This design was run with a modified .lib file in place of the original IHP SG13G2 PDK's. Gate delays, capacitances and power were changed (see the excerpt below), so these are not the results of the original IHP SG13G2. The PDK's .lef, .gds and wire RC files are unchanged.

===== src/rtl/pipe_hazard_ctrl.sv =====
// pipe_hazard_ctrl: stall/bubble sequencer for the 5-stage pipeline
//
// Tracks shadow copies of the EX and MEM destination/load/store fields
// (32-bit one-hot register selects) and drives hold/bubble controls to
// PC, IF/ID, ID/EX, EX/MEM and MEM/WB. Priority: mem wait > load-use > branch.
//
// Ports:
//   clk, reset        pipeline clock, asynchronous active-high reset
//   id_aselect/bselect one-hot rs/rt selects of the ID instruction
//   id_uses_b         ID instruction reads rt
//   id_dselect        one-hot destination of the ID instruction (0 = none)
//   id_load/store/branch  ID instruction class
//   mem_ready         data memory completes the MEM access this cycle
//   pc_hold, ifid_hold, idex_bubble, exmem_hold, memwb_bubble  pipeline controls
//   state             registered code of last winning condition (RUN/LU/BR/MEM_WAIT)
//   mem_timeout       sticky, set when a memory wait hits MAX_WAIT
//   lu_cnt, br_cnt, wait_cnt  saturating performance counters
//
// Optional: define HAZ_PERF_EN to build the performance counters; otherwise
// the counter ports are tied to 0.
module pipe_hazard_ctrl #(
    parameter int MAX_WAIT = 255,
    parameter int CNT_W    = 16
) (
    input  logic             clk,
    input  logic             reset,
    input  logic [31:0]      id_aselect,
    input  logic [31:0]      id_bselect,
    input  logic             id_uses_b,
    input  logic [31:0]      id_dselect,
    input  logic             id_load,
    input  logic             id_store,
    input  logic             id_branch,
    input  logic             mem_ready,
    output logic             pc_hold,
    output logic             ifid_hold,
    output logic             idex_bubble,
    output logic             exmem_hold,
    output logic             memwb_bubble,
    output logic [1:0]       state,
    output logic             mem_timeout,
    output logic [CNT_W-1:0] lu_cnt,
    output logic [CNT_W-1:0] br_cnt,
    output logic [CNT_W-1:0] wait_cnt
);
    typedef enum logic [1:0] {RUN = 2'd0, LU_STALL = 2'd1, BR_STALL = 2'd2, MEM_WAIT = 2'd3} state_t;
    localparam int WW = $clog2(MAX_WAIT + 1);
    state_t cur, nxt;
    logic [31:0] src, ex_dsel, mem_dsel;
    logic ex_load, ex_store, mem_load, mem_store;
    logic [WW-1:0] wait_ctr;
    logic timeout_release, mw, lu, br, ex_hit;
    // r0 is hardwired zero, so it can never carry a dependency
    assign src = (id_aselect | (id_uses_b ? id_bselect : 32'h0)) & ~32'h1;
    assign ex_hit = |(ex_dsel & src);
    assign timeout_release = wait_ctr == WW'(MAX_WAIT);
    assign mw = (mem_load | mem_store) & ~mem_ready & ~timeout_release;
    assign lu = ex_load & ex_hit;
    // branches compare in ID, so a load result is not usable until it leaves MEM
    assign br = id_branch & (ex_hit | (mem_load & |(mem_dsel & src)));
    assign state = cur;
    always_comb begin
        nxt = mw ? MEM_WAIT : lu ? LU_STALL : br ? BR_STALL : RUN;
        pc_hold = nxt != RUN;
        ifid_hold = nxt != RUN;
        idex_bubble = nxt == LU_STALL || nxt == BR_STALL;
        exmem_hold = mw;
        memwb_bubble = mw;
    end
    always_ff @(posedge clk or posedge reset) begin
        if (reset) cur <= RUN;
        else cur <= nxt;
    end
    always_ff @(posedge clk or posedge reset) begin
        if (reset) begin
            ex_dsel <= '0;
            ex_load <= 1'b0;
            ex_store <= 1'b0;
            mem_dsel <= '0;
            mem_load <= 1'b0;
            mem_store <= 1'b0;
        end else if (!mw) begin
            mem_dsel <= ex_dsel;
            mem_load <= ex_load;
            mem_store <= ex_store;
            ex_dsel <= idex_bubble ? 32'h0 : id_dselect;
            ex_load <= idex_bubble ? 1'b0 : id_load;
            ex_store <= idex_bubble ? 1'b0 : id_store;
        end
    end
    // counter reaching MAX_WAIT forces one release cycle, which also clears it
    always_ff @(posedge clk or posedge reset) begin
        if (reset) begin
            wait_ctr <= '0;
            mem_timeout <= 1'b0;
        end else begin
            wait_ctr <= mw ? wait_ctr + WW'(1) : '0;
            mem_timeout <= mem_timeout | timeout_release;
        end
    end
`ifdef HAZ_PERF_EN
    always_ff @(posedge clk or posedge reset) begin
        if (reset) begin
            lu_cnt <= '0;
            br_cnt <= '0;
            wait_cnt <= '0;
        end else begin
            if (nxt == LU_STALL && lu_cnt != '1) lu_cnt <= lu_cnt + CNT_W'(1);
            if (nxt == BR_STALL && br_cnt != '1) br_cnt <= br_cnt + CNT_W'(1);
            if (nxt == MEM_WAIT && wait_cnt != '1) wait_cnt <= wait_cnt + CNT_W'(1);
        end
    end
`else
    assign lu_cnt = '0;
    assign br_cnt = '0;
    assign wait_cnt = '0;
`endif
endmodule


===== config.mk =====
export PLATFORM = ihp-sg13g2
export DESIGN_NAME = pipe_hazard_ctrl
export DESIGN_NICKNAME = d
export VERILOG_FILES = /design/src/rtl/pipe_hazard_ctrl.sv
export SDC_FILE = /design/constraint.sdc
export NUM_CORES = 1
export LEC_CHECK = 0
export ABC_AREA = 1
export BUFFER_PORTS_ARGS = -buffer_cell sg13g2_buf_2
export CORE_MARGIN = 20
export CORE_UTILIZATION = 56
export CTS_BUF_LIST = sg13g2_buf_16
export CTS_CLUSTER_SIZE = 8
export DETAILED_ROUTE_END_ITERATION = 8
export GPL_TIMING_DRIVEN = 1
export LIB_FILES = /design/modified/sg13g2_stdcell_typ_1p20V_25C.lib
export PLACE_DENSITY = 0.88
export SLEW_MARGIN = 40
export SYNTH_ARGS = -nofsm -noshare
export SYNTH_HDL_FRONTEND = slang
export SYNTH_SLANG_ARGS = --single-unit

===== constraint.sdc =====
create_clock -name clk -period 6.3 [get_ports clk]
set_input_delay 0.63 -clock clk [delete_from_list [all_inputs] [get_ports clk]]
set_output_delay 0.63 -clock clk [all_outputs]
set_load 0.02 [all_outputs]

===== ihp-sg13g2_excerpts/config.mk =====
# Some lines of ihp-sg13g2/config.mk
# A value set with ?= is a default, which the design's own settings replace.
export DONT_USE_CELLS += \
sg13g2_lgcp_1 \
sg13g2_sighold \
sg13g2_slgcp_1 \
sg13g2_dfrbp_2
export CORE_MARGIN ?= 17.5
export PLACE_DENSITY ?= 0.65
export MIN_ROUTING_LAYER    ?= Metal2
export MAX_ROUTING_LAYER    ?= Metal5

===== ihp-sg13g2_excerpts/tech.lef =====
# Some lines of ihp-sg13g2/lef/sg13g2_tech.lef
LAYER Metal1
  TYPE ROUTING ;
  DIRECTION HORIZONTAL ;
  PITCH 0.42 ;
  WIDTH 0.16 ;
END Metal1
LAYER Metal2
  TYPE ROUTING ;
  DIRECTION VERTICAL ;
  PITCH 0.48 ;
  WIDTH 0.20 ;
END Metal2
LAYER Metal3
  TYPE ROUTING ;
  DIRECTION HORIZONTAL ;
  PITCH 0.42 ;
  WIDTH 0.20 ;
END Metal3
LAYER Metal4
  TYPE ROUTING ;
  DIRECTION VERTICAL ;
  PITCH 0.48 ;
  WIDTH 0.20 ;
END Metal4
LAYER Metal5
  TYPE ROUTING ;
  DIRECTION HORIZONTAL ;
  PITCH 0.42 ;
  WIDTH 0.20 ;
END Metal5
# Some lines of ihp-sg13g2/lef/sg13g2_stdcell.lef
SITE CoreSite
  CLASS CORE ;
  SIZE 0.48 BY 3.78 ;
END CoreSite

===== ihp-sg13g2_excerpts/setRC.tcl =====
# Some lines of ihp-sg13g2/setRC.tcl
# Resistance in kohm and capacitance in pF, per um of wire. Final timing uses extracted values instead.
set_layer_rc -layer Metal2 -resistance 2.53519E-03 -capacitance 1.69121E-04
set_layer_rc -layer Metal3 -resistance 1.54329E-03 -capacitance 1.82832E-04
set_layer_rc -layer Metal4 -resistance 6.31424E-04 -capacitance 1.66454E-04
set_layer_rc -layer Metal5 -resistance 6.84051E-04 -capacitance 8.57431E-05
set_wire_rc -signal -resistance 2.07259E-03 -capacitance 1.73072E-04
set_wire_rc -clock -resistance 2.48603E-03 -capacitance 1.44812E-04

===== ihp-sg13g2_excerpts/modified/cells.lib =====
/* Modified .lib (not the original IHP SG13G2 values) */
/* An excerpt, not the whole library; the values are the modified ones that the flow read. It holds,
   for a selection of cell families, the type with the most instances after synthesis of run 1. Some
   cells of the worst setup path after layout of run 1 are included. Some of that path's arcs have
   their delay table, with only the index points near the path's slews and loads. The other tables
   are samples, cut to their first index points. Everything else is left out. */
/* /design/modified/sg13g2_stdcell_typ_1p20V_25C.lib (modified) */
library (sg13g2_stdcell_typ_1p20V_25C) {
  delay_model : table_lookup;
  capacitive_load_unit (1,pf);
  leakage_power_unit : "1pW";
  time_unit : "1ns";
  voltage_unit : "1V";
  nom_voltage : 1.2;
  power_lut_template (POWER_7x7ds1) {
    variable_1 : input_transition_time;
    variable_2 : total_output_net_capacitance;
  }
  lu_table_template (TIMING_DELAY_7x7ds1) {
    variable_1 : input_net_transition;
    variable_2 : total_output_net_capacitance;
  }
  power_lut_template (passive_POWER_7x1ds1) {
    variable_1 : input_transition_time;
  }
  cell (sg13g2_a21oi_1) {
    area : 9.072;
    cell_leakage_power : 111.043;
    pin (Y) {
      direction : "output";
      function : "!((A1*A2)+B1)";
      max_capacitance : 0.3;
      timing () {
        related_pin : "A1";
        timing_sense : negative_unate;
        timing_type : combinational;
        cell_rise (TIMING_DELAY_7x7ds1) {
          index_1 ("0.0966, 0.174, 0.3294");
          index_2 ("0.001, 0.0234, 0.039");
          values ( \
            "0.0610242, 0.177376, 0.25336", \
            "0.0728587, 0.2003, 0.27725", \
            "0.0875624, 0.240726, 0.322725" \
          );
        }
      }
      timing () {
        related_pin : "A2";
        timing_sense : negative_unate;
        timing_type : combinational;
        cell_rise (TIMING_DELAY_7x7ds1) {
          index_1 ("0.0186, 0.0966, 0.174");
          index_2 ("0.001, 0.0234, 0.039");
          values ( \
            "0.0461542, 0.156619, 0.23251", \
            "0.0698246, 0.184495, 0.260505", \
            "0.0841142, 0.20788, 0.284621" \
          );
        }
      }
      internal_power () {
        related_pin : "B1";
        rise_power (POWER_7x7ds1) {
          index_1 ("0.0186, 0.0966");
          index_2 ("0.001, 0.0234");
          values ( \
            "0.00171973, 0.00206285", \
            "0.00167415, 0.00187201" \
          );
        }
      }
    }
    pin (A1) {
      direction : "input";
      capacitance : 0.0029235;
    }
    pin (A2) {
      direction : "input";
      capacitance : 0.00295801;
    }
    pin (B1) {
      direction : "input";
      capacitance : 0.00279194;
    }
  }
  cell (sg13g2_and2_2) {
    area : 10.8864;
    cell_leakage_power : 256.59;
    pin (X) {
      direction : "output";
      function : "(A*B)";
      max_capacitance : 0.6;
      timing () {
        related_pin : "A";
        timing_sense : positive_unate;
        timing_type : combinational;
        cell_rise (TIMING_DELAY_7x7ds1) {
          index_1 ("0.0186, 0.0966, 0.174");
          index_2 ("0.001, 0.0468, 0.078");
          values ( \
            "0.0960344, 0.187091, 0.238582", \
            "0.138577, 0.230619, 0.282108", \
            "0.169026, 0.263296, 0.314914" \
          );
        }
      }
    }
    pin (A) {
      direction : "input";
      capacitance : 0.00258941;
    }
    pin (B) {
      direction : "input";
      capacitance : 0.00260428;
    }
  }
  cell (sg13g2_buf_1) {
    area : 7.2576;
    cell_leakage_power : 72.8092;
    pin (X) {
      direction : "output";
      function : "A";
      max_capacitance : 0.3;
      timing () {
        related_pin : "A";
        timing_sense : positive_unate;
        timing_type : combinational;
        cell_fall (TIMING_DELAY_7x7ds1) {
          index_1 ("0.0186, 0.0966");
          index_2 ("0.001, 0.0234, 0.039, 0.0648");
          values ( \
            "0.0469015, 0.096023, 0.127069, 0.17815", \
            "0.0760784, 0.126501, 0.157606, 0.208727" \
          );
        }
      }
    }
    pin (A) {
      direction : "input";
      capacitance : 0.00282924;
    }
  }
  cell (sg13g2_dfrbpq_1) {
    area : 48.9888;
    cell_leakage_power : 342.046;
    pin (Q) {
      direction : "output";
      function : "IQ";
      max_capacitance : 0.3;
      timing () {
        related_pin : "CLK";
        timing_sense : non_unate;
        timing_type : rising_edge;
        cell_rise (TIMING_DELAY_7x7ds1) {
          index_1 ("0.0186, 0.0966, 0.174");
          index_2 ("0.001, 0.0234");
          values ( \
            "0.126613, 0.17946", \
            "0.157045, 0.210359", \
            "0.177837, 0.231053" \
          );
        }
      }
    }
    pin (CLK) {
      direction : "input";
      capacitance : 0.00354519;
      internal_power () {
        rise_power (passive_POWER_7x1ds1) {
          index_1 ("0.0186, 0.0966");
          values ( \
            "0.0079537, 0.00767556" \
          );
        }
      }
    }
    pin (D) {
      direction : "input";
      capacitance : 0.00181711;
    }
    pin (RESET_B) {
      direction : "input";
      capacitance : 0.00651092;
    }
    ff (IQ,IQN) {
      clear : "RESET_B'";
      clocked_on : "CLK";
      next_state : "D";
    }
  }
  cell (sg13g2_inv_1) {
    area : 5.4432;
    cell_leakage_power : 42.2121;
    pin (Y) {
      direction : "output";
      function : "!(A)";
      max_capacitance : 0.3;
      timing () {
        related_pin : "A";
        timing_sense : negative_unate;
        timing_type : combinational;
        cell_fall (TIMING_DELAY_7x7ds1) {
          index_1 ("0.0186, 0.0966, 0.174, 0.3294, 0.6408");
          index_2 ("0.001, 0.0234");
          values ( \
            "0.0246559, 0.0894638", \
            "0.0492084, 0.146134", \
            "0.0625044, 0.18835", \
            "0.0793204, 0.251522", \
            "0.102382, 0.344834" \
          );
        }
      }
    }
    pin (A) {
      direction : "input";
      capacitance : 0.00312552;
    }
  }
  cell (sg13g2_mux2_1) {
    area : 18.144;
    cell_leakage_power : 307.924;
    pin (X) {
      direction : "output";
      function : "(!S*A0)+(S*A1)";
      max_capacitance : 0.3;
      timing () {
        related_pin : "A0";
        timing_sense : positive_unate;
        timing_type : combinational;
        cell_rise (TIMING_DELAY_7x7ds1) {
          index_1 ("0.0186, 0.0966");
          index_2 ("0.001, 0.0234");
          values ( \
            "0.0769849, 0.1458", \
            "0.111591, 0.18073" \
          );
        }
      }
    }
    pin (A0) {
      direction : "input";
      capacitance : 0.00280836;
    }
    pin (A1) {
      direction : "input";
      capacitance : 0.00291346;
    }
    pin (S) {
      direction : "input";
      capacitance : 0.00510081;
    }
  }
  cell (sg13g2_nand2_1) {
    area : 7.2576;
    cell_leakage_power : 75.5584;
    pin (Y) {
      direction : "output";
      function : "!(A*B)";
      max_capacitance : 0.3;
      timing () {
        related_pin : "B";
        timing_sense : negative_unate;
        timing_type : combinational;
        cell_fall (TIMING_DELAY_7x7ds1) {
          index_1 ("0.0186, 0.0966, 0.174");
          index_2 ("0.001, 0.0234");
          values ( \
            "0.0364633, 0.133302", \
            "0.0620822, 0.171662", \
            "0.07693, 0.204213" \
          );
        }
      }
    }
    pin (A) {
      direction : "input";
      capacitance : 0.00386715;
    }
    pin (B) {
      direction : "input";
      capacitance : 0.00399068;
    }
  }
  cell (sg13g2_nor2_1) {
    area : 7.2576;
    cell_leakage_power : 85.4112;
    pin (Y) {
      direction : "output";
      function : "!(A+B)";
      max_capacitance : 0.3;
      timing () {
        related_pin : "A";
        timing_sense : negative_unate;
        timing_type : combinational;
        cell_rise (TIMING_DELAY_7x7ds1) {
          index_1 ("0.0186, 0.0966");
          index_2 ("0.001, 0.0234");
          values ( \
            "0.039431, 0.162542", \
            "0.061674, 0.191798" \
          );
        }
      }
      internal_power () {
        related_pin : "B";
        rise_power (POWER_7x7ds1) {
          index_1 ("0.0186, 0.0966");
          index_2 ("0.001, 0.0234");
          values ( \
            "0.0021685, 0.0025741", \
            "0.00208752, 0.0023282" \
          );
        }
      }
    }
    pin (A) {
      direction : "input";
      capacitance : 0.00377044;
    }
    pin (B) {
      direction : "input";
      capacitance : 0.00361963;
    }
  }
  cell (sg13g2_nor2_2) {
    area : 10.8864;
    pin (Y) {
      direction : "output";
      function : "!(A+B)";
      max_capacitance : 0.3;
      timing () {
        related_pin : "B";
        timing_sense : negative_unate;
        timing_type : combinational;
        cell_rise (TIMING_DELAY_7x7ds1) {
          index_1 ("0.0186, 0.0966");
          index_2 ("0.001, 0.0234");
          values ( \
            "0.0291972, 0.0933582", \
            "0.0484898, 0.125247" \
          );
        }
      }
    }
    pin (A) {
      direction : "input";
      capacitance : 0.00719612;
    }
    pin (B) {
      direction : "input";
      capacitance : 0.00694936;
    }
  }
  cell (sg13g2_or2_1) {
    area : 9.072;
    cell_leakage_power : 111.448;
    pin (X) {
      direction : "output";
      function : "(A+B)";
      max_capacitance : 0.3;
      timing () {
        related_pin : "A";
        timing_sense : positive_unate;
        timing_type : combinational;
        cell_rise (TIMING_DELAY_7x7ds1) {
          index_1 ("0.0186, 0.0966");
          index_2 ("0.001, 0.0234");
          values ( \
            "0.065949, 0.143139", \
            "0.109431, 0.187233" \
          );
        }
      }
    }
    pin (A) {
      direction : "input";
      capacitance : 0.00340687;
    }
    pin (B) {
      direction : "input";
      capacitance : 0.00317003;
    }
  }
  cell (sg13g2_tielo) {
    area : 7.2576;
    cell_leakage_power : 66.5252;
    pin (L_LO) {
      direction : "output";
      function : "0";
    }
  }
}

(results with the modified .lib)
=== Word level (Yosys, flattened, before mapping) ===
Index checks and enable logic that the tools add are counted.

* Register bits: 79
* Bits of input ports: 103
* Output and inout port bits: 56
* Logic and storage cells: 38

* $add $sub $neg: 1
* Eq/ne operators: 3
* Multiplexer cells: 8
* Bitwise logic cells: 13
* Reductions and logical operators: 4

{| class="wikitable"
|+ Operators by type and width
! cell !! count
|-
| $and 32x32->32 || 2
|-
| $mux 32 || 2
|-
| $reduce_or 32->1 || 2
|-
| $or 32x32->32 || 1
|-
| $add 8x1->8 const B || 1
|-
| $eq 8x8->1 const B || 1
|-
| $mux 8 || 1
|-
| $mux 2 || 3
|-
| $and 1x1->1 || 5
|-
| $or 1x1->1 || 3
|-
| $eq 2x1->1 const B || 1
|-
| $eq 2x2->1 const B || 1
|-
| $mux 1 || 2
|-
| $not 1->1 || 2
|-
| $reduce_bool 2->1 || 1
|-
| $logic_or 1x1->1 || 1
|}

=== Depth between registers and ports, before layout ===
Gate-level depths: netlist of run 1.

* Depth in word-level cells: 13
* Mapped depth: 15
* Gate-level depth less buffers: 13

=== Worst setup path after synthesis of run 1 ===
No wires, ideal clock.

* Kind: input to output
* From: input id_uses_b
* To: output pc_hold
* Arrival: 1.867 ns
* Required time: 5.670 ns
* Slack: 3.803 ns
* Cell stages on the path: 14
* Buffers on the path: 3
* Cell sequence: buf_1 -> a21oi_1 -> nor2_1 -> a21oi_1 -> nand2b_1 -> nor2_1 -> nand2_1 -> nor2_1 -> nor2_1 -> nor2_2 -> nor2b_2 -> buf_8 -> inv_1 -> buf_1

* Longest elaborated chain between the ends: 11
* Elaborated cells on any way between the ends: 14
* Those cells by class: mux (4); bitwise (7); reduce/logical (3)

{| class="wikitable"
|+ RTL lines
! what !! RTL line !! source
|-
| start: declaration || 29 || <nowiki>input logic id_uses_b,</nowiki>
|-
| $mux 32 * || 54 || <nowiki>assign src = (id_aselect | (id_uses_b ? id_bselect : 32'h0)) & ~32'h1;</nowiki>
|-
| $or 32x32->32 * || 54 ||
|-
| $and 32x32->32 || 60 || <nowiki>assign br = id_branch & (ex_hit | (mem_load & |(mem_dsel & src)));</nowiki>
|-
| $reduce_or 32->1 || 60 ||
|-
| $and 1x1->1 || 60 ||
|-
| $or 1x1->1 || 60 ||
|-
| $and 1x1->1 || 60 ||
|-
| $mux 2 || 63 || <nowiki>nxt = mw ? MEM_WAIT : lu ? LU_STALL : br ? BR_STALL : RUN;</nowiki>
|-
| $mux 2 * (2 in series) || 63 ||
|-
| $reduce_bool 2->1 * || -- ||
|-
| end: declaration || 35 || <nowiki>output logic pc_hold,</nowiki>
|}

Every way passes the cells marked *; elsewhere a longest branch is shown, timed or not.

=== Final worst setup path of run 1 ===
* From: input id_uses_b
* To: output pc_hold

* Longest elaborated chain between the ends: 11
* Elaborated cells on any way between the ends: 14
* Those cells by class: mux (4); bitwise (7); reduce/logical (3)

{| class="wikitable"
|+ RTL lines
! what !! RTL line !! source
|-
| $mux 32 * || 54 ||
|-
| $or 32x32->32 * || 54 ||
|-
| $and 32x32->32 || 60 ||
|-
| $reduce_or 32->1 || 60 ||
|-
| $and 1x1->1 || 60 ||
|-
| $or 1x1->1 || 60 ||
|-
| $and 1x1->1 || 60 ||
|-
| $mux 2 || 63 ||
|-
| $mux 2 * (2 in series) || 63 ||
|-
| $reduce_bool 2->1 * || 64 || <nowiki>pc_hold = nxt != RUN;</nowiki>
|}

Marks and branches as above.

=== Cells and area after synthesis of run 1, for the excerpt's cell types ===
{| class="wikitable"
|+ Instances and area
! cell !! count !! total area (µm²)
|-
| nor2_1 || 108 || 783.8
|-
| inv_1 || 108 || 587.9
|-
| a21oi_1 || 85 || 771.1
|-
| dfrbpq_1 || 77 || 3772.1
|-
| buf_1 || 63 || 457.2
|-
| nand2_1 || 14 || 101.6
|-
| mux2_1 || 2 || 36.3
|-
| nor2_2 || 2 || 21.8
|-
| and2_2 || 1 || 10.9
|-
| or2_1 || 1 || 9.1
|-
| tielo || 1 || 7.3
|-
| other types (10) || 81 || 966.9
|-
| total || 543 || 7525.9
|}

=== Cell delays on the worst setup path of the routed design of run 1 ===
Loads are pin plus wire capacitance. Wire resistance can move a delay away from a plain table lookup.

* Kind: input to output
* Input arrival: 0.6300 ns

{| class="wikitable"
|+ Arc by arc
! cell !! arc !! edges !! input wire delay (ns) !! input slew (ns) !! fanout !! load capacitance (pF) !! arc delay (ns)
|-
| buf_2 || A to X || fall to fall || 0.0001 || 0.0001 || 8 || 0.0390 || 0.0915
|-
| buf_1 || A to X || fall to fall || 0.0001 || 0.0635 || 6 || 0.0290 || 0.1245
|-
| buf_1 || A to X || fall to fall || 0.0001 || 0.0854 || 7 || 0.0442 || 0.1631
|-
| a21oi_1 || A1 to Y || fall to rise || 0.0003 || 0.1260 || 2 || 0.0118 || 0.1238
|-
| inv_1 || A to Y || rise to fall || 0.0001 || 0.1010 || 1 || 0.0042 || 0.0638
|-
| a21oi_1 || A2 to Y || fall to rise || 0.0000 || 0.0419 || 1 || 0.0167 || 0.1312
|-
| nand2_1 || B to Y || rise to fall || 0.0004 || 0.1344 || 1 || 0.0041 || 0.0858
|-
| nor2_1 || B to Y || fall to rise || 0.0000 || 0.0496 || 1 || 0.0080 || 0.0819
|-
| nand2_1 || B to Y || rise to fall || 0.0001 || 0.0800 || 1 || 0.0045 || 0.0734
|-
| nor2_1 || A to Y || fall to rise || 0.0000 || 0.0453 || 2 || 0.0126 || 0.1118
|-
| nor2_1 || B to Y || rise to fall || 0.0002 || 0.1135 || 2 || 0.0127 || 0.0830
|-
| nor2_2 || B to Y || fall to rise || 0.0002 || 0.0600 || 3 || 0.0119 || 0.0737
|-
| nor2b_2 || B_N to Y || rise to rise || 0.0001 || 0.0690 || 8 || 0.0476 || 0.2259
|-
| inv_1 || A to Y || rise to fall || 0.0006 || 0.1952 || 2 || 0.0077 || 0.1044
|-
| buf_2 || A to X || fall to fall || 0.0001 || 0.0735 || 1 || 0.0261 || 0.1071
|}

* Arrival: 2.2779 ns
* Required time: 5.6700 ns
* Slack: 3.3921 ns

(results with the modified .lib)
==> run_results.csv, run 1 <==
group,metric,value,unit
global_route,grt_max_degree,17,
die,fp-row-count,29,
sta,setup_violations,0,
logic_synthesis,synth_area,0.00753,mm²
critical_path,crit_buf_inv,6,
final_layout,final_layout_size_suffix_gt1_share,23.7,%
die,taps,0,
global_route,grt_first_pass_wirelength,25000,µm
cts,cts_tree,"built",
place,pre_cts_ws,3.44,ns
sta,drv_fanout,1,
place,hpwl,13700,µm
sta,min_period,2.91,ns
final_layout,fin_cells,684,
critical_path,cpPeakStageDelay,0.23,ns
critical_path,crit_path_max_fanout,8,
sta,fmax,344,MHz
die,die_y,156,µm
die,boundaryPins,159,
sta,hold_viol,0,
routing,num_vias,3498,
routing,ant_nets,0,
sta,slew_violations,0,
cts,cts_buffer_depth,2,
cts,root_buffer,"buf_16",
logic_synthesis,synthCells,543,
cts,cts_buffers,17,
cts,cts_resized,0,
pwr,pwr-share-seq,37.9,%
pwr,power.switching,0.493,mW
final_layout,diodes,0,
run_status,violations,"max-fanout violations",
sta,finClkSkew,0.00671,ns
place,dp.cells,664,
logic_synthesis,yosysSeqAreaShare,50.1,%
cts,clock_sinks,77,
pwr,sw_frac_of_total,27.2,%
routing,drt_first_pass_iters,4,
sta,timing.final.crit_share,46.2,%
final_layout,fin_nets,786,
pwr,clockPowerShare,39.2,%
place,place_congestion,0.564,
worst_hold_path,hp-class,"flip-flop to flip-flop",
routing,via_per_inst,5.11,
logic_synthesis,yosysUniqueCellTypes,21,
global_route,grtUsageTotal,9.46,%
logic_synthesis,synth_seq_cells,77,
final_layout,finalInstanceArea,0.00933,mm²
logic_synthesis,syn_area_per_cell,13.9,µm²
pwr,combinationalPowerShare,22.9,%
logic_synthesis,synth_warnings,1,
die,die_w,156,µm
sta,worst_pin_slew,0.266,ns
critical_path,cp-end-kind,"output pin",
critical_path,crit_chain,"buf_2 > buf_1 > buf_1 > a21oi_1 > inv_1 > a21oi_1 > nand2_1 > nor2_1 > nand2_1 > nor2_1 > nor2_1 > nor2_2 > nor2b_2 > inv_1 > buf_2",
place,dpl_cell_area,0.00854,mm²
routing,wl_per_cell,24.1,µm
critical_path,crit_top_cell,"nor2_1",
critical_path,cpMaxStageDelayCell,"nor2b_2",
pwr,worst_ir_drop_vdd,3020,µV
global_route,gr-total-overflow,0,
die,core,0.0127,mm²
critical_path,timing_worst_setup_path_type,"input pin to output pin",
global_route,antenna_found_initial,0,
sta,setup_slack,3.39,ns
routing,first_iter_violations,174,
place,io_buffers,107,
pwr,cell_internal_pwr,1.32,mW
pwr,leakagePower,265,nW
critical_path,crit_family,"simple AND/OR/NAND/NOR gates",
global_route,grt_pass1_vias,3643,
sta,relSlewSlack,89.4,%
cts,clk_pin_slew,0.02,ns
routing,routed_wl,16500,µm
critical_path,required,5.67,ns
cts,clock_latency,0.20,ns
run_status,status,"finished, violations left",
routing,wl_metal2,9160,µm
cts,hold_buffers,0,
critical_path,worstPathArrival,2.28,ns
critical_path,cp-start-kind,"input pin",
die,initial_core_util,59.4,%
die,die-area,0.0243,mm²
routing,dr_wl_metal3,6790,µm
pwr,powerDensity,194,mW/mm²
final_layout,fill_cells,589,
sta,grt_setup_unrepaired,"no",
sta,tns,0,ns
routing,wl_metal4,531,µm
routing,remaining_drc_errors,0,
run,cap_viol_max_count,0,
sta,whs,0.222,ns
cts,h-tree-depth,4,
cts,postCtsSetupBuffers,0,
final_layout,area_growth_syn_to_layout,23.9,%
cell families after synthesis:
kind of cell,share of synthesized area (%)
other,0.0964
DFF,50.1
buffers and inverters,15.1
and+or+nand+nor,17.6
AOI/OAI and AO/OA,16.6
muxes,0.482
metal layers:
metal | global-route usage (%) | part of all wire (%) | vias to the layer above
Metal1 | - | - | 1905
Metal2 | 25.5 | 55 | 1510
Metal3 | 13.8 | 41 | 79
Metal4 | 0 | 3.2 | 4
Metal5 | 0 | 0.19 | -
power by group through the flow:
stage	sequential [mW]	clock (mW)	combinational (mW)
3_3_place_gp	0.682	0	0.390
4_1_cts	0.686	0.716	0.415
5_1_grt	0.695	0.735	0.466
3_5_place_dp	0.687	0	0.410
6_report	0.686	0.710	0.415
2_1_floorplan	0.679	0	0.310
sequential cells by signal, indices dropped and copies added, names as in the netlist:
signal and cells:
mem_load 1, wait_ctr 8, state 2, ex_dsel 31
mem_timeout 1, ex_store 1, ex_load 1, mem_store 1
mem_dsel 31
per-stage QoR:
stage	utilization (%)	power (mW)
finish	73.6	1.81
global route	73.6	1.90
CTS	73.6	1.82
detailed placement	67.3	1.10
global placement	67.3	1.07
floorplan	-	0.990
worst paths after layout:
check                                 start           end  slack, ns  cells after the start
worst max-delay path              id_uses_b       pc_hold       3.39                     15
worst min-delay path            wait_ctr[0]   wait_ctr[0]       0.22                      1
worst max register to register  wait_ctr[0]    ex_dsel[5]       4.18                     16
worst min register to register  wait_ctr[0]   wait_ctr[0]       0.22                      1
max in group asynchronous             reset   wait_ctr[1]       4.68                      6
min in group asynchronous             reset  mem_dsel[17]       0.86                      3
synthesized netlist by cell type:
master / number / area share (%)
or2_1: 1 / 0.12
nor2b_2: 3 / 0.51
a21oi_1: 85 / 10
buf_2: 1 / 0.12
buf_8: 3 / 0.94
mux2_1: 2 / 0.48
buf_1: 63 / 6.1
nand2_1: 14 / 1.4
tielo: 1 / 0.096
nor2_2: 2 / 0.29
nor2_1: 108 / 10
nor2b_1: 27 / 3.3
inv_1: 108 / 7.8
nand2_2: 3 / 0.43
a21oi_2: 29 / 5.6
buf_4: 1 / 0.19
dfrbpq_1: 77 / 50
a22oi_1: 5 / 0.72
nor3_1: 7 / 0.84
and2_2: 1 / 0.14
nand2b_1: 2 / 0.24
placed cells by master, fill, tap and decap left out, types with 3 or more instances in the layout:
master    synthesis  routed
a22oi_1           5       5
a21oi_1          85      85
buf_2             1     107
buf_1            63      35
nor2b_1          27      27
inv_1           108     111
nor3_1            7       7
buf_16            0      17
tielo             1      48
nor2_1          108     108
nand2_2           3       3
a21oi_2          29      29
nor2b_2           3       3
nand2_1          14      14
dfrbpq_1         77      77
area by class of cell:
cell class	count	area [µm²]	area share, %
Clock buffer	17	771	8.27
Clock inverter	3	16.3	0.175
Inverter	108	588	6.30
Multi-Input combinational cell	289	2610	28.0
Sequential cell	77	3770	40.4
Tie cell	48	348	3.73
Timing Repair Buffer	142	1220	13.1
Power figures use the tool's default switching activity.
==> run 2: changes to the inputs <==
--- a/config.mk
+++ b/config.mk
@@ -5,16 +5,16 @@
 export SDC_FILE = /design/constraint.sdc
 export NUM_CORES = 1
 export LEC_CHECK = 0
-export ABC_AREA = 1
+export ABC_AREA = 0
 export BUFFER_PORTS_ARGS = -buffer_cell sg13g2_buf_2
 export CORE_MARGIN = 20
-export CORE_UTILIZATION = 56
+export CORE_UTILIZATION = 47
 export CTS_BUF_LIST = sg13g2_buf_16
 export CTS_CLUSTER_SIZE = 8
 export DETAILED_ROUTE_END_ITERATION = 8
 export GPL_TIMING_DRIVEN = 1
 export LIB_FILES = /design/modified/sg13g2_stdcell_typ_1p20V_25C.lib
-export PLACE_DENSITY = 0.88
+export PLACE_DENSITY = 0.79
 export SLEW_MARGIN = 40
 export SYNTH_ARGS = -nofsm -noshare
 export SYNTH_HDL_FRONTEND = slang
==> constraint.sdc (replaced) <==
create_clock -name clk -period 2.65 [get_ports clk]
set_input_delay 0.265 -clock clk [delete_from_list [all_inputs] [get_ports clk]]
set_output_delay 0.265 -clock clk [all_outputs]
set_load 0.02 [all_outputs]
(results with the modified .lib)
==> run 2 against run 1 <==
Effect of this change: the run still ends with max-fanout violations unresolved; utilization shrank 13 points; synthesized cell count shrank 21%; first-iteration DRC count grew 15%; die area grew 14%; clock power grew 140%; clock skew grew 0.0020 ns; register-to-register slack lost 3.4 ns; largest power group is now sequential cells.
==> run_results.csv, run 2 <==
group,metric,value,unit
run_status,violations,"max-fanout violations",
pwr,pwr-share-seq,38.7,%
critical_path,crit_family,"simple AND/OR/NAND/NOR gates",
global_route,antenna_found_initial,0,
place,io_buffers,107,
logic_synthesis,synth_warnings,1,
global_route,gr-total-overflow,0,
critical_path,required,2.38,ns
logic_synthesis,yosys-top-cells-count,"dfrbpq_1, a21o_1, buf_1",
worst_hold_path,hp-class,"flip-flop to flip-flop",
cts,hold_buffers,0,
routing,ant_nets,0,
place,place_congestion,0.611,
pwr,cell_internal_pwr,3.26,mW
sta,setup_violations,0,
routing,drt_first_pass_iters,4,
cts,root_buffer,"buf_16",
cts,clk_pin_slew,0.02,ns
cts,postCtsSetupBuffers,0,
die,die_w,167,µm
pwr,leakagePower,466,nW
final_layout,fin_nets,678,
pwr,power.switching,1.16,mW
sta,timing.final.crit_share,85.2,%
logic_synthesis,synth_most_common_cell,"dfrbpq_1",
die,die_y,167,µm
critical_path,cpMaxStageDelayCell,"or4_1",
logic_synthesis,synth_area,0.00755,mm²
place,hpwl,14500,µm
routing,routed_wl,17400,µm
critical_path,reg2reg_from,"wait_ctr[0]",
critical_path,crit_buf_inv,5,
final_layout,multiInputGateArea,0.00304,mm²
cts,cts_resized,0,
logic_synthesis,syn_area_per_cell,17.5,µm²
logic_synthesis,yosysUniqueCellTypes,23,
final_layout,area_growth_syn_to_layout,23.1,%
global_route,grt_first_pass_wirelength,26600,µm
die,die-area,0.0278,mm²
logic_synthesis,synthCells,431,
die,initial_core_util,49.5,%
final_layout,diodes,0,
logic_synthesis,synth.largest_area_cell,"dfrbpq_1",
die,fp-row-count,32,
sta,worst_pin_slew,0.286,ns
sta,drv_fanout,1,
final_layout,final_layout_size_suffix_gt1_share,22.0,%
pwr,clockPowerShare,38.3,%
pwr,sw_frac_of_total,26.3,%
worst_hold_path,holdPathEnd,"mem_timeout",
critical_path,cp-start-kind,"input pin",
sta,grt_setup_unrepaired,"no",
final_layout,register_area,0.00377,mm²
logic_synthesis,synth_flop_cell,"dfrbpq_1",
sta,fmax,443,MHz
cts,cts_buffer_depth,2,
global_route,grt_pass1_vias,3776,
cts,h-tree-depth,4,
critical_path,crit_top_cell,"buf_1",
logic_synthesis,synth_seq_cells,77,
pwr,powerDensity,476,mW/mm²
final_layout,layout_commonest_cell,"buf_2",
run,cap_viol_max_count,0,
sta,finClkSkew,0.00867,ns
final_layout,reg_top3,"ex_dsel x31, mem_dsel x31, wait_ctr x8",
routing,wl_metal2,8810,µm
worst_hold_path,worstHoldStart,"mem_timeout",
cts,cts_tree,"built",
sta,slew_violations,0,
routing,num_vias,3466,
logic_synthesis,yosysSeqAreaShare,50.0,%
pwr,p_total,4.42,mW
critical_path,r2r-end,"ex_dsel[25]",
routing,via_per_inst,6.02,
sta,hold_viol,0,
worst_hold_path,min_path_cells,1,
global_route,grtUsageTotal,8.52,%
routing,wl_per_cell,30.2,µm
routing,dr_wl_metal3,8010,µm
die,taps,0,
run_status,status,"finished, violations left",
critical_path,ff2ff_setup_slack,0.77,ns
final_layout,fill_cells,749,
final_layout,layout_common_cells,"buf_2, dfrbpq_1, a21o_1, tielo, buf_1",
critical_path,crit_chain,"buf_2 > buf_1 > buf_1 > buf_1 > a21o_1 > a22oi_1 > nand4_1 > or4_1 > a22oi_1 > nand3_1 > buf_2",
die,core,0.0153,mm²
pwr,worst_ir_drop_vdd,11900,µV
logic_synthesis,synthTopCellsByArea,"dfrbpq_1, a21o_1, mux2_1, buf_1, a22oi_1",
critical_path,crit_path_max_fanout,8,
sta,min_period,2.26,ns
routing,first_iter_violations,200,
critical_path,reg2reg_depth,10,
cts,cts_buffers,17,
logic_synthesis,synth_top_area_share,50.0,%
routing,wl_metal4,556,µm
sta,tns,0,ns
critical_path,timing_worst_setup_path_type,"input pin to output pin",
cts,clock_latency,0.21,ns
cts,clock_sinks,77,
die,boundaryPins,159,
global_route,grt_max_degree,17,
critical_path,cp-end-kind,"output pin",
critical_path,cpPeakStageDelay,0.30,ns
pwr,combinationalPowerShare,23.1,%
critical_path,worstPathArrival,1.99,ns
sta,relSlewSlack,88.6,%
routing,remaining_drc_errors,0,
[run 2: kinds of logic (layout without fill, tap and decap cells)]
family	count (synthesis)	count (layout)	share of synthesized area [%]
multiplexers	33	33	7.93
XOR/XNOR	7	7	1.35
buffers and inverters	81	179	9.71
AO/OA/AOI/OAI	131	131	19.5
other	1	48	0.0961
AND/OR/NAND/NOR	101	101	11.4
flip-flops	77	77	50.0
[run 2: worst max-delay path by stage]
stage / startpoint / to / slack, ns / cells past startpoint
CTS: id_uses_b / ifid_hold / 0.37 / 11
global route: id_uses_b / ifid_hold / 0.26 / 11
floorplan: reset / ex_dsel[10] / 0.19 / 1
finish: id_uses_b / ifid_hold / 0.39 / 11
global placement: id_uses_b / ex_dsel[22] / 0.42 / 12
detailed placement: id_uses_b / ex_dsel[22] / 0.36 / 12
[run 2: per-stage QoR]
step	area, µm²	std cells	setup slack [ns]	hold slack (ns)	utilization (%)
6_report	9300	576	0.391	0.247	60.9
3_3_place_gp	8510	556	0.420	0.242	55.7
5_1_grt	9300	576	0.258	0.256	60.9
2_1_floorplan	7890	478	0.190	0.243	-
4_1_cts	9300	576	0.371	0.250	60.9
3_5_place_dp	8510	556	0.359	0.245	55.7
[run 2: layout make-up]
type                    instances  share of cell area, %
flip-flops and latches         77                   40.6
multi-input cells             272                   32.7
repair buffers                156                   14.3
clock buffers                  17                   8.30
tie cells                      48                   3.75
inverters                       3                  0.195
clock inverters                 3                  0.176
[run 2: power groups by stage]
stage                     Combinational, mW  Clock (mW)  Sequential [mW]
after floorplan                       0.803           0             1.66
after global placement                0.978           0             1.70
after detailed placement               1.00           0             1.71
after CTS                              1.02        1.71             1.71
after global routing                   1.11        1.75             1.74
final                                  1.02        1.69             1.71
[run 2: metal layers]
| metal | share of wire, % | GRT usage (%) | vias up |
|---|---|---|---|
| Metal5 | 0.11 | 0 | - |
| Metal4 | 3.2 | 0.129 | 2 |
| Metal3 | 46 | 13.8 | 66 |
| Metal2 | 51 | 20.9 | 1631 |
| Metal1 | - | - | 1767 |
==> run 3: changes to the inputs <==
==> constraint.sdc (replaced) <==
create_clock -name clk -period 2.65 [get_ports clk]
set_input_delay 0.3975 -clock clk [delete_from_list [all_inputs] [get_ports clk]]
set_output_delay 0.3975 -clock clk [all_outputs]
set_load 0.02 [all_outputs]
(results with the modified .lib)
==> run 3 against run 2 <==
Effect of this change: the run still ends with max-fanout violations unresolved; via count is 0.23% lower; clock-buffer cell count stayed put; largest power group unchanged; global-route usage is 0.15 points higher; design area hardly changed; clock power hardly changed; routed wire length is 3.2% higher.
==> run_results.csv, run 3 (synthesized netlist as in run 2, its figures left out) <==
group,metric,value,unit
run_status,status,"finished, violations left",
run_status,violations,"max-fanout violations",
critical_path,crit_family,"simple AND/OR/NAND/NOR gates",
die,taps,0,
critical_path,timing_worst_setup_path_type,"input pin to output pin",
critical_path,worstPathArrival,2.03,ns
final_layout,area_growth_syn_to_layout,23.0,%
sta,whs,0.252,ns
place,pre_cts_ws,0.228,ns
cts,clk_pin_slew,0.02,ns
final_layout,layout_commonest_cell,"buf_2",
final_layout,final_layout_size_suffix_gt1_share,21.9,%
routing,remaining_drc_errors,0,
place,io_buffers,107,
sta,setup_violations,0,
sta,finClkSkew,0.0106,ns
cts,hold_buffers,0,
cts,cts_tree,"built",
routing,wl_metal4,540,µm
place,place_congestion,0.612,
routing,dr_wl_metal3,8170,µm
routing,routed_wl,17900,µm
global_route,gr-total-overflow,0,
global_route,antenna_found_initial,0,
sta,grt_setup_unrepaired,"no",
die,initial_core_util,49.5,%
final_layout,final_util,60.8,%
final_layout,layout_common_cells,"buf_2, dfrbpq_1, a21o_1, tielo, buf_1",
sta,setup_slack,0.227,ns
sta,drv_fanout,1,
place,hpwl,14700,µm
critical_path,crit_chain,"buf_2 > buf_1 > buf_1 > a21o_1 > a22oi_1 > nand4_1 > or4_1 > a22oi_1 > nand3_1 > buf_2",
die,die_w,167,µm
global_route,grt_first_pass_wirelength,26900,µm
die,boundaryPins,159,
die,fp-row-count,32,
die,die-area,0.0278,mm²
cts,root_buffer,"buf_16",
critical_path,crit_buf_inv,4,
pwr,leakagePower,462,nW
final_layout,fin_cells,575,
routing,num_vias,3458,
cts,h-tree-depth,4,
final_layout,fill_cells,758,
critical_path,required,2.25,ns
sta,slew_violations,0,
critical_path,cp-start-kind,"input pin",
global_route,grtUsageTotal,8.67,%
critical_path,cpMaxStageDelayCell,"or4_1",
cts,cts_buffer_depth,2,
routing,drt_first_pass_iters,5,
final_layout,fin_nets,677,
final_layout,diodes,0,
die,core,0.0153,mm²
run,cap_viol_max_count,0,
routing,via_per_inst,6.01,
critical_path,cp-end-kind,"output pin",
cts,postCtsSetupBuffers,0,
place,dp.cells,555,
cts,clock_sinks,77,
global_route,grt_pass1_vias,3678,
sta,hold_viol,0,
sta,timing.final.crit_share,91.4,%
critical_path,cpPeakStageDelay,0.37,ns
worst_hold_path,hp-class,"flip-flop to flip-flop",
routing,first_iter_violations,255,
sta,tns,0,ns
critical_path,ff2ff_setup_slack,0.71,ns
routing,ant_nets,0,
routing,wl_per_cell,31.2,µm
routing,wl_metal2,9230,µm
cts,clock_latency,0.21,ns
sta,min_period,2.42,ns
sta,worst_pin_slew,0.279,ns
cts,cts_buffers,17,
pwr,worst_ir_drop_vdd,7310,µV
critical_path,crit_path_max_fanout,8,
pwr,powerDensity,478,mW/mm²
sta,fmax,413,MHz
die,die_y,167,µm
cts,cts_resized,0,
global_route,grt_max_degree,17,
final_layout,reg_top3,"ex_dsel x31, mem_dsel x31, wait_ctr x8",
routing,highest_layer,"Metal4",
sta,relSlewSlack,88.9,%
-- run 3: changes by cell type in the layout (fill, tap and decap cells not counted) --
cell,change
buf_2,-1
-- run 3: where the power goes --
group / switching, mW / total, mW / internal [mW]
clock: 0.455 / 1.70 / 1.24
combinational: 0.553 / 1.03 / 0.475
sequential: 0.172 / 1.71 / 1.54
total: 1.18 / 4.44 / 3.26
-- run 3: metrics by stage --
step                cell area, µm²  power [mW]
floorplan                     7890        2.46
detailed placement            8500        2.72
global placement              8500        2.68
global route                  9290        4.60
CTS                           9290        4.44
finish                        9290        4.44
-- run 3: final timing paths --
check | startpoint | end | cells after the start
setup reg to reg | wait_ctr[0] | ex_dsel[1] | 9
min in group asynchronous | reset | ex_store | 2
setup / recovery | id_uses_b | ifid_hold | 10
hold / removal | mem_timeout | mem_timeout | 1
hold reg to reg | mem_timeout | mem_timeout | 1
max in group asynchronous | reset | mem_dsel[22] | 5
-- run 3: layout make-up --
class	instances	area, µm²	area share (%)
clock buffers	17	771	8.30
tie cells	48	348	3.75
inverters	3	18.1	0.195
repair buffers	155	1320	14.2
clock inverters	3	16.3	0.176
multi-input cells	272	3040	32.7
flip-flops and latches	77	3770	40.6
-- run 3: per-layer routing --
metal | GRT usage [%] | vias to the layer above
Metal3 | 14.0 | 73
Metal5 | 0 | -
Metal2 | 21.5 | 1619
Metal4 | 0 | 0
Metal1 | - | 1766
